**src/rtl/pi_link_rx.sv**
```systemverilog
// Receive side of a two-phase (tag, data) request/acknowledge byte link from an asynchronous sender.
// Optional PI_LINK_TAG_FILTER_EN: deliver only pairs whose tag is 0x70, 0x71, 0x38 or 0x39.
module pi_link_rx #(
   parameter int unsigned SETTLE   = 2,
   parameter int unsigned ACK_HOLD = 4,
   parameter int unsigned TIMEOUT  = 255
) (
   input  logic        clk,
   input  logic        rst_n,
   input  logic [7:0]  GPIO_AD,
   input  logic [1:0]  REQ,
   output logic        ACK,
   output logic [7:0]  out_tag,
   output logic [7:0]  out_data,
   output logic        out_valid,
   input  logic        out_ready,
   output logic        err,
   output logic [15:0] pair_cnt
);

   localparam int unsigned CW = 9;

   localparam logic [1:0] ST_IDLE   = 2'd0;
   localparam logic [1:0] ST_SETTLE = 2'd1;
   localparam logic [1:0] ST_ACK_HI = 2'd2;
   localparam logic [1:0] ST_ACK_LO = 2'd3;

   logic [7:0]    gpio_s1, gpio_s2;
   logic [1:0]    req_s1, req_s2;
   logic [1:0]    state, state_nxt;
   logic [CW-1:0] cnt, cnt_nxt;
   logic          exp_ph, exp_nxt;
   logic          cap_ph, cap_ph_nxt;
   logic          to_flag, to_nxt;
   logic [7:0]    gpio_ref, ref_nxt;
   logic [7:0]    tag_reg, tag_nxt;
   logic          ack_nxt;
   logic [7:0]    out_tag_nxt, out_data_nxt;
   logic          valid_nxt;
   logic          err_nxt;
   logic [15:0]   pcnt_nxt;
   logic          tag_pass_c;
   logic          match_c;
   logic          release_c;

`ifdef PI_LINK_TAG_FILTER_EN
   assign tag_pass_c = (tag_reg == 8'h70) || (tag_reg == 8'h71) ||
                       (tag_reg == 8'h38) || (tag_reg == 8'h39);
`else
   assign tag_pass_c = 1'b1;
`endif

   assign match_c   = (req_s2 == {exp_ph, 1'b1}) && (gpio_s2 == gpio_ref);
   assign release_c = !req_s2[0] || (req_s2[1] != cap_ph);

   // Next-state and next-output logic
   always_comb begin
      state_nxt    = state;
      cnt_nxt      = cnt;
      exp_nxt      = exp_ph;
      cap_ph_nxt   = cap_ph;
      to_nxt       = to_flag;
      ref_nxt      = gpio_ref;
      tag_nxt      = tag_reg;
      ack_nxt      = ACK;
      out_tag_nxt  = out_tag;
      out_data_nxt = out_data;
      valid_nxt    = out_valid & ~out_ready;
      err_nxt      = 1'b0;
      pcnt_nxt     = pair_cnt;
      case (state)
         ST_IDLE: begin
            if (req_s2[0]) begin
               if (req_s2[1] == exp_ph) begin
                  state_nxt = ST_SETTLE;
                  cnt_nxt   = '0;
                  ref_nxt   = gpio_s2;
               end else begin
                  err_nxt = 1'b1;
                  exp_nxt = 1'b0;
                  tag_nxt = 8'h00;
               end
            end
         end
         ST_SETTLE: begin
            if (!match_c) begin
               state_nxt = ST_IDLE;
            end else if (cnt != CW'(SETTLE)) begin
               cnt_nxt = cnt + CW'(1);
            end else if (!exp_ph || !tag_pass_c || !out_valid || out_ready) begin
               // Data byte waits here, unacknowledged, while the output slot is occupied
               if (!exp_ph) begin
                  tag_nxt = gpio_ref;
               end else if (tag_pass_c) begin
                  out_tag_nxt  = tag_reg;
                  out_data_nxt = gpio_ref;
                  valid_nxt    = 1'b1;
                  pcnt_nxt     = pair_cnt + 16'd1;
               end
               state_nxt  = ST_ACK_HI;
               ack_nxt    = 1'b1;
               cnt_nxt    = '0;
               cap_ph_nxt = exp_ph;
               to_nxt     = 1'b0;
            end
         end
         ST_ACK_HI: begin
            if (release_c && (cnt >= CW'(ACK_HOLD - 1))) begin
               state_nxt = ST_ACK_LO;
               ack_nxt   = 1'b0;
               cnt_nxt   = '0;
            end else if (cnt >= CW'(TIMEOUT)) begin
               state_nxt = ST_ACK_LO;
               ack_nxt   = 1'b0;
               cnt_nxt   = '0;
               err_nxt   = 1'b1;
               exp_nxt   = 1'b0;
               tag_nxt   = 8'h00;
               to_nxt    = 1'b1;
            end else begin
               cnt_nxt = cnt + CW'(1);
            end
         end
         ST_ACK_LO: begin
            if (cnt >= CW'(ACK_HOLD - 1)) begin
               state_nxt = ST_IDLE;
               if (!to_flag) exp_nxt = ~exp_ph;
            end else begin
               cnt_nxt = cnt + CW'(1);
            end
         end
         default: state_nxt = ST_IDLE;
      endcase
   end

   // Synchronizers, FSM state and registered outputs
   always_ff @(posedge clk or negedge rst_n) begin
      if (!rst_n) begin
         gpio_s1   <= 8'h00;
         gpio_s2   <= 8'h00;
         req_s1    <= 2'b00;
         req_s2    <= 2'b00;
         state     <= ST_IDLE;
         cnt       <= '0;
         exp_ph    <= 1'b0;
         cap_ph    <= 1'b0;
         to_flag   <= 1'b0;
         gpio_ref  <= 8'h00;
         tag_reg   <= 8'h00;
         ACK       <= 1'b0;
         out_tag   <= 8'h00;
         out_data  <= 8'h00;
         out_valid <= 1'b0;
         err       <= 1'b0;
         pair_cnt  <= 16'h0000;
      end else begin
         gpio_s1   <= GPIO_AD;
         gpio_s2   <= gpio_s1;
         req_s1    <= REQ;
         req_s2    <= req_s1;
         state     <= state_nxt;
         cnt       <= cnt_nxt;
         exp_ph    <= exp_nxt;
         cap_ph    <= cap_ph_nxt;
         to_flag   <= to_nxt;
         gpio_ref  <= ref_nxt;
         tag_reg   <= tag_nxt;
         ACK       <= ack_nxt;
         out_tag   <= out_tag_nxt;
         out_data  <= out_data_nxt;
         out_valid <= valid_nxt;
         err       <= err_nxt;
         pair_cnt  <= pcnt_nxt;
      end
   end

endmodule

```
**config.mk**
```make
export PLATFORM = asap7
export DESIGN_NAME = pi_link_rx
export DESIGN_NICKNAME = d
export VERILOG_FILES = /design/src/rtl/pi_link_rx.sv
export SDC_FILE = /design/constraint.sdc
export NUM_CORES = 1
export LEC_CHECK = 0
export BUFFER_PORTS_ARGS = -buffer_cell BUFx2_ASAP7_75t_R
export CELL_PAD_IN_SITES_DETAIL_PLACEMENT = 0
export CELL_PAD_IN_SITES_GLOBAL_PLACEMENT = 1
export CORE_MARGIN = 0.75
export CORE_UTILIZATION = 48
export CORNER = TC
export CTS_BUF_LIST = BUFx16f_ASAP7_75t_R
export CTS_CLUSTER_DIAMETER = 20
export DETAILED_ROUTE_END_ITERATION = 8
export MAX_ROUTING_LAYER = M5
export PLACE_DENSITY = 0.85
export SETUP_SLACK_MARGIN = 10.0
export SLEW_MARGIN = 10
export SYNTH_ARGS = -nofsm -noshare
export SYNTH_HDL_FRONTEND = slang
export SYNTH_SLANG_ARGS = --single-unit
```
**constraint.sdc**
```tcl
# times in ps, capacitances in fF
create_clock -name clk -period 370 [get_ports clk]
set_input_delay 74 -clock clk [delete_from_list [all_inputs] [get_ports clk]]
set_output_delay 74 -clock clk [all_outputs]
set_load 3 [all_outputs]
```
==> metrics, run 1 <==
crit share post-route 93.0%; Setup WS pre-CTS 30.7 ps; grt ovf 0; largest stage delay on the critical path 77 ps; Initial DRT Pass Iterations 3; yosys warns 1; drt total wl 940 um; PostCTS Resize Cnt 0; Die Ht 12.5 um; GP Congestion 0.638; # IOs 48; CTS H-tree lvls 3; crit-path cells OR4x1, OA21x2, AO221x1, AO221x1, OR3x1, OAI21x1; Final min period 344 ps; top post-synthesis cells by area DFFASRHQNx1 55%, OA21x2 4.5%, NAND2x1 4.3%; Synth Register Bits 85; dpl cells 579; total of max-cap violations 0; largest net degree at the start of global routing 39; setup TNS 0 ps; dpl hpwl 714 um; Worst Hold End gpio_s1[5]; sw frac 35.3%; vias in the first global route 3567; area grow syn2layout 23.2%; Synth Area per Inst 0.163 um2; HP Start GPIO_AD[5]; Cells after Synth 360; post-synthesis sequential area ratio 55.0%; first-pass GRT wire length 1640 um; crit start category flop; Worst EP required 392 ps; post-synth top area share 55.0%; Clock Latency Late Sink 48 ps; n_diodes 0; CTS buffer count 9; Worst Path Arrival 366 ps; leading area contributor after synthesis DFFASRHQNx1; DRT antenna net count 0; Layout Cells excl Fill 594; critical path peak fanout 8; internal power 528 uW; Iter 0 DRT Violations 81; DR DRC count 0; Power Density 11300 nW/um2; final core utilization 60.6%; row cnt 40; final hold violation count 0; Die W 12.5 um; flop-to-flop setup slack 26 ps; Max clock buf depth 2; worst-margin pin slew 132 ps; Worst R2R Path Depth 6; CTS Sinks 85; unrepaired setup endpoints after global routing false; status finished clean; Post-Syn Area 58.6 um2; Comb pwr share 30.6%; Setup WS post-layout 25.7 ps; Clock Skews 4.66 ps; max FFs per register 16; core area 119 um2; DR vias/cell 6.21; switching power 289 uW; fraction of layout cells with a size suffix above 1 27.0%; HP Class in -> reg; reg2reg start cnt[2]; CTS Hold Bufs 0; WL/cell 1.58 um; # port buffers 47; Hold WS 27.6 ps; postcts setup bufs 0; max-slew violation count 0; CTS tree done; Die Area 157 um2; largest reg by FF count pair_cnt; fin nets 523; critical path's most frequent cell AO221x1; hold depth 1; Largest regs pair_cnt x16, cnt x9; Final setup viols 0; Clk pwr share 35.2%; Starting Density 49.2%; Crit-path slowest cell DFFASRHQNx1; total track usage 10.1%; CTS clk-pin slew, worst paths 12 ps; FMAX 2.90 GHz; clk root buf BUFx16f; power share of the sequential group 34.2%; Max-slew headroom 58.8%; Pleak 52.9 nW; FF-to-FF End tag_reg[5]; worst setup path class reg -> reg; detailed-route via count 3689; Cell variety after synth 30; Max VDD drop 5.22 mV; Setup crit end kind flop
==> cell type report <==
cell class / count / area [um2]
Tap cell: 80 / 2.33
Clock buffer: 9 / 2.89
Multi-Input combinational cell: 208 / 22.9
Clock inverter: 6 / 0.496
Timing Repair Buffer: 65 / 5.12
Inverter: 56 / 2.45
Tie cell: 85 / 3.72
Sequential cell: 85 / 32.2
Fill cell: 582 / 46.8
==> worst max-delay path: cells and delay by family (launching register included) <==
family	cells	cell delay, ps
AO/OA/AOI/OAI	4	139
AND/OR/NAND/NOR	2	100
flip-flops	1	77
==> cell usage after synthesis <==
master        n
AND2x2        6
AND3x1       11
AND4x1        3
AND5x1        2
AO21x1        2
AO221x1       2
AO32x1        3
AOI211x1      2
AOI21x1      11
AOI221x1      2
BUFx2         4
BUFx3         4
BUFx6f        2
DFFASRHQNx1  85
INVx1        56
NAND2x1      29
NAND3x1       4
NOR2x1       11
OA211x2       1
OA21x2       26
OAI21x1      16
OAI22x1       8
OR2x2         5
OR3x1        27
OR4x1        10
OR5x1         2
TIEHIx1       1
XNOR2x1       3
XNOR2x2      15
XOR2x2        7
==> routing by layer <==
layer / wire, um / track usage [%]
M4: 64 / 2.06
M6: 0 / -
M7: 0 / -
M3: 462 / 15.1
M2: 389 / 18.4
M5: 24 / 2.46
==> power groups by stage <==
stage                     logic, mW  registers (mW)  clock network, mW
after floorplan               0.196           0.287                  0
after global placement        0.246           0.282                  0
after detailed placement      0.249           0.283                  0
after CTS                     0.249           0.280              0.290
after global routing          0.263           0.282              0.301
final                         0.250           0.279              0.288
==> cells in the final DEF (no fill, tap or decap), types with 3 or more instances in the layout <==
master,instances
AND4x1,3
BUFx2,47
OA21x2,26
AO32x1,3
NOR2x1,11
OR2x2,5
OAI22x1,8
BUFx3,16
DFFASRHQNx1,85
TIEHIx1,85
OR3x1,27
NAND3x1,4
XNOR2x2,15
OR4x1,10
AND3x1,11
BUFx16f,9
AND2x2,6
XOR2x2,7
NAND2x1,29
INVx1,57
OAI21x1,16
XNOR2x1,3
AOI21x1,11
==> per-stage QoR <==
step           power (mW)  cell area (um2)
2_1_floorplan       0.483             62.3
3_3_place_gp        0.527             68.8
3_5_place_dp        0.532             68.8
4_1_cts             0.819             72.2
5_1_grt             0.845             72.2
6_report            0.817             72.2
==> worst max path at each step <==
stage | slack [ps] | cells past startpoint | to | start
floorplan | 37 | 6 | pair_cnt[4] | exp_ph
global placement | 36 | 6 | tag_reg[3] | cnt[2]
detailed placement | 31 | 6 | tag_reg[3] | cnt[2]
CTS | 27 | 6 | tag_reg[5] | cnt[2]
global route | 17 | 6 | tag_reg[5] | cnt[2]
finish | 26 | 6 | tag_reg[5] | cnt[2]
==> logic make-up (layout without fill, tap and decap cells) <==
kind of cell    after synthesis  after routing  share of synthesized area, %
compound gates               73             73                          14.8
xor+xnor                     25             25                          6.92
buf+inv                      66            136                          5.77
flops                        85             85                          55.0
other cells                   1             85                        0.0747
simple gates                110            110                          17.4
Note: power is estimated with default switching activity, not from simulation.
==> run 2: changes to the inputs <==
Settings changed: CORE_ASPECT_RATIO from default to 1.75.
==> run 2 against run 1 <==
Effect of this change:
- setup slack better by 0.78 ps
- global-route usage is 0.28 points higher
- power about the same
- combinational power grew 2%
- utilization rose by 1.1 points
- critical path depth unchanged
- non-clock buffer count grew 4
- via count shrank 2.7%
- first-iteration DRC count shrank 17%
- clock-buffer cell count is the same
- final area grew 1.9%
- routed wire length shrank 0.64%
- critical endpoint is now tag_reg[3]
- largest cell class unchanged
==> metrics, run 2 (synthesis gave the netlist of run 1 again) <==
status finished clean; total of max-cap violations 0 (unchanged); total track usage 10.4% (+0.28 points); Clock Latency Late Sink 48 ps (about the same); sw frac 35.0% (-0.31 points); Final min period 343 ps (-0.777 ps); switching power 286 uW (-0.81%); drt total wl 934 um (-0.64%); detailed-route via count 3588 (-2.7%); max-slew violation count 0 (unchanged); dpl hpwl 726 um (+1.7%); fraction of layout cells with a size suffix above 1 27.6% (+0.56 points); unrepaired setup endpoints after global routing false; Setup crit end kind flop; grt ovf 0 (unchanged); Iter 0 DRT Violations 67 (-17%); Final setup viols 0 (unchanged); Max-slew headroom 48.9% (-9.9 points); Die Area 159 um2 (+0.83%); postcts setup bufs 0 (unchanged); Clock Skews 4.01 ps (-0.653 ps); Pleak 53.8 nW (+1.7%); DRT antenna net count 0 (unchanged); area grow syn2layout 25.5%; power share of the sequential group 33.7% (-0.5 points); final total power 817 uW (about the same); crit start category flop; CTS H-tree lvls 3 (unchanged); HP Class in -> reg; max FFs per register 16 (unchanged); PostCTS Resize Cnt 0 (unchanged); Die W 9.85 um (-21%); flop-to-flop setup slack 27 ps (about the same); first-pass GRT wire length 1650 um (about the same); CTS tree done; Initial DRT Pass Iterations 3 (unchanged); Die Ht 16.1 um (+28%); setup TNS 0 ps (unchanged); Max VDD drop 3.90 mV (-25%); DR vias/cell 5.75 (-7.4%); dpl cells 609 (+5.2%); Worst EP required 394 ps (+2 ps); WL/cell 1.50 um (-5.4%); fin nets 527 (+0.76%); DR DRC count 0 (unchanged); most frequent cells in the layout 85 x DFFASRHQNx1, 85 x TIEHIx1, 57 x INVx1; Comb pwr share 31.3% (+0.7 points); Starting Density 49.2% (about the same); CTS buffer count 9 (unchanged); internal power 531 uW (+0.54%); largest net degree at the start of global routing 48 (+23%); Worst Path Arrival 367 ps (about the same); core area 119 um2 (about the same); # IOs 48 (unchanged); Layout Cells excl Fill 624 (+5.1%); GP Congestion 0.580 (-9.1%); CTS clk-pin slew, worst paths 12 ps (about the same); largest reg by FF count pair_cnt; Max clock buf depth 2 (unchanged); worst-margin pin slew 164 ps (+31.8 ps); final hold violation count 0 (unchanged); # port buffers 47 (unchanged); clk root buf BUFx16f; crit share post-route 92.8% (-0.21 points); vias in the first global route 3647 (+2.2%); Clk pwr share 35.0% (-0.2 points); CTS Hold Bufs 0 (unchanged); FMAX 2.91 GHz (+0.23%); row cnt 53 (+33%); CTS Sinks 85 (unchanged); Largest regs pair_cnt x16, cnt x9; Power Density 11100 nW/um2 (-1.8%); n_diodes 0 (unchanged); critical path peak fanout 8 (unchanged); worst setup path class reg -> reg
==> run 2: changes by cell type in the layout (fill, tap and decap cells not counted), sizes merged <==
cell     delta
BUF         +4
INV         -1
CKINVDC     +1
==> run 2: worst max-delay path, stage by stage, from the launching register on <==
cell         delay [ps]
DFFASRHQNx1          78
OR4x1                61
OA21x2               37
AO221x1              41
AO221x1              53
OR3x1                39
OAI21x1               9
==> run 2: power groups by stage <==
stage	registers [mW]	logic [mW]	clock network, mW
3_3_place_gp	0.279	0.254	0
5_1_grt	0.278	0.268	0.301
4_1_cts	0.276	0.256	0.291
6_report	0.276	0.255	0.286
3_5_place_dp	0.280	0.256	0
2_1_floorplan	0.287	0.196	0
==> run 2: metal layers <==
layer	global-route usage [%]	wire, um	up-vias
M2	15.6	319	2002
M3	17.6	527	137
M5	3.20	39	0
M6	-	0	0
M7	-	0	-
M4	2.19	47	38
M1	-	-	1411
==> run 2: area by class of cell <==
class,count,area (um2)
Fill cell,642,45.5
Multi-Input combinational cell,208,22.9
Tie cell,85,3.72
Clock inverter,6,0.685
Sequential cell,85,32.2
Tap cell,106,3.09
Clock buffer,9,2.89
Timing Repair Buffer,69,5.54
Inverter,56,2.45
==> run 2: final timing paths <==
kind	startpoint	end	cells after the start
hold reg to reg	gpio_s1[7]	gpio_s2[7]	1
min in group asynchronous	rst_n	req_s1[1]	1
setup / recovery	cnt[0]	tag_reg[3]	6
max in group asynchronous	rst_n	out_tag[1]	2
setup reg to reg	cnt[0]	tag_reg[3]	6
hold / removal	GPIO_AD[1]	gpio_s1[1]	1
==> run 2: through the flow <==
stage | hold WS (ps) | worst slack [ps] | utilization [%] | cell area (um2)
after global placement | 46.7 | 31.3 | 58.8 | 70.0
after global routing | 25.4 | 13.2 | 61.8 | 73.5
final | 28.2 | 26.5 | 61.8 | 73.5
after floorplan | 46.6 | 37.2 | - | 62.3
after CTS | 26.2 | 25.9 | 61.8 | 73.5
after detailed placement | 46.9 | 29.1 | 58.8 | 70.0
==> run 3: changes to the inputs <==
Settings changed: REMOVE_ABC_BUFFERS from default to 1.
==> run 3 against run 2 <==
Effect of this change:
- fmax rose by 0.16%
- clock power up 3%
- sequential power about the same
- non-clock buffer count shrank 5
- utilization fell by 0.26 points
- critical path depth stayed put
- cell count fell by 0.64%
- critical endpoint is now cnt[2]
==> metrics, run 3 (synthesis gave the netlist of run 1 again) <==
status finished clean; Max-slew headroom 55.6% (+6.8 points); detailed-route via count 3577 (-0.31%); crit-path cells XOR2x2, OR4x1, OR3x1, AOI221x1, OAI21x1, OAI22x1; DR vias/cell 5.77 (+0.34%); largest reg by FF count pair_cnt; largest stage delay on the critical path 75 ps (-3 ps); Final min period 343 ps (-0.544 ps); fraction of layout cells with a size suffix above 1 27.2% (-0.37 points); HP Class in -> reg; largest net degree at the start of global routing 56 (+17%); Die Area 159 um2 (unchanged); internal power 528 uW (-0.50%); Die Ht 16.1 um (unchanged); Worst EP required 392 ps (about the same); Worst Path Arrival 365 ps (-2 ps); final hold violation count 0 (unchanged); most frequent cells in the layout 85 x DFFASRHQNx1, 85 x TIEHIx1, 56 x INVx1; crit start category flop; flop-to-flop setup slack 27 ps (about the same); Starting Density 49.2% (unchanged); Crit-path slowest cell DFFASRHQNx1; dpl cells 604 (-0.82%); clk root buf BUFx16f; CTS clk-pin slew, worst paths 12 ps (about the same); Setup crit end kind flop; crit path launch gpio_ref[0]; dpl hpwl 736 um (+1.4%); M3 Use GR 18.2% (+0.55 points); CTS H-tree lvls 3 (unchanged); CTS buffer count 9 (unchanged); max FFs per register 16 (unchanged); Initial DRT Pass Iterations 4 (+1); worst setup path class reg -> reg; first-pass GRT wire length 1640 um (-0.30%); FMAX 2.92 GHz (+0.16%); Worst R2R Path Depth 6 (unchanged); Clk pwr share 36.0% (+1.0 points); crit path capture cnt[2]; CTS Hold Bufs 0 (unchanged); drt total wl 956 um (+2.4%); # IOs 48 (unchanged); final core utilization 61.5% (-0.26 points); power share of the sequential group 34.0% (+0.3 points); critical path peak fanout 8 (unchanged); gr busiest metal M3; core area 119 um2 (unchanged); PostCTS Resize Cnt 0 (unchanged); postcts setup bufs 0 (unchanged); Die W 9.85 um (unchanged); Layout Cells excl Fill 620 (-0.64%); area grow syn2layout 25.0%; setup TNS 0 ps (unchanged); Clock Latency Late Sink 48 ps (about the same); Largest regs pair_cnt x16, cnt x9; Hold WS 27.3 ps (-0.908 ps); GP Congestion 0.595 (+2.6%); sw frac 35.5% (+0.52 points); Power Density 11200 nW/um2 (+0.71%); worst-margin pin slew 142 ps (-21.6 ps); WL/cell 1.54 um (+3.0%); crit share post-route 92.7% (-0.15 points); reg2reg start gpio_ref[0]; CTS Sinks 85 (unchanged); Max clock buf depth 2 (unchanged); M4 Use GR 1.96% (-0.23 points); vias in the first global route 3629 (-0.49%); row cnt 53 (unchanged); total of max-cap violations 0 (unchanged); CTS tree done; switching power 291 uW (+1.8%); fin nets 522 (-0.95%); grt ovf 0 (unchanged); Iter 0 DRT Violations 86 (+28%); total track usage 10.3% (-0.073 points); n_diodes 0 (unchanged); Max VDD drop 3.49 mV (-10%); Final setup viols 0 (unchanged); FF-to-FF End cnt[2]; Comb pwr share 30.0% (-1.3 points); DRT antenna net count 0 (unchanged); DR DRC count 0 (unchanged); Clock Skews 4.52 ps (+0.511 ps); # port buffers 47 (unchanged); Pleak 53.1 nW (-1.2%); max-slew violation count 0 (unchanged); GR Layer Usage M2 14.9% (-0.67 points); unrepaired setup endpoints after global routing false
[run 3: worst min path at each step]
stage                     from    endpoint  slack [ps]  cells after the start
floorplan           gpio_s1[0]  gpio_s2[0]          47                      1
global placement    gpio_s1[6]  gpio_s2[6]          47                      1
detailed placement  gpio_s1[0]  gpio_s2[0]          47                      1
CTS                 GPIO_AD[6]  gpio_s1[6]          26                      1
global route        GPIO_AD[1]  gpio_s1[1]          25                      1
finish              GPIO_AD[1]  gpio_s1[1]          27                      1
[run 3: final cells by class]
cell class,count,area (um2)
fill,667,45.8
clock buffer,9,2.89
inverter,56,2.45
multi-input combinational,208,22.9
tap,106,3.09
tie,85,3.72
sequential,85,32.2
timing repair buffer,64,5.09
clock inverter,7,0.831
[run 3: metal layers]
layer  wire length (um)  vias up
M6                    0        0
M7                    0        -
M1                    -     1402
M2                  324     2026
M4                   44       38
M5                   33        0
M3                  554      111
[run 3: worst max-delay path: cells and delay by family, from the launching register on]
family | cells | cell delay [ps]
flops | 1 | 75
compound gates | 3 | 121
simple gates | 2 | 83
xor+xnor | 1 | 37
[run 3: metrics by stage]
step | total power [mW] | cell area, um2 | setup WS, ps
5_1_grt | 0.847 | 73.2 | 14.1
2_1_floorplan | 0.472 | 61.3 | -65.9
3_5_place_dp | 0.529 | 69.5 | 31.9
6_report | 0.820 | 73.2 | 27.1
4_1_cts | 0.823 | 73.2 | 27.3
3_3_place_gp | 0.525 | 69.5 | 37.1
[run 3: power groups by stage]
| stage | logic, mW | registers (mW) | clock network (mW) |
|---|---|---|---|
| 6_report | 0.246 | 0.279 | 0.295 |
| 5_1_grt | 0.258 | 0.282 | 0.308 |
| 2_1_floorplan | 0.181 | 0.291 | 0 |
| 3_5_place_dp | 0.246 | 0.283 | 0 |
| 4_1_cts | 0.246 | 0.279 | 0.298 |
| 3_3_place_gp | 0.243 | 0.282 | 0 |
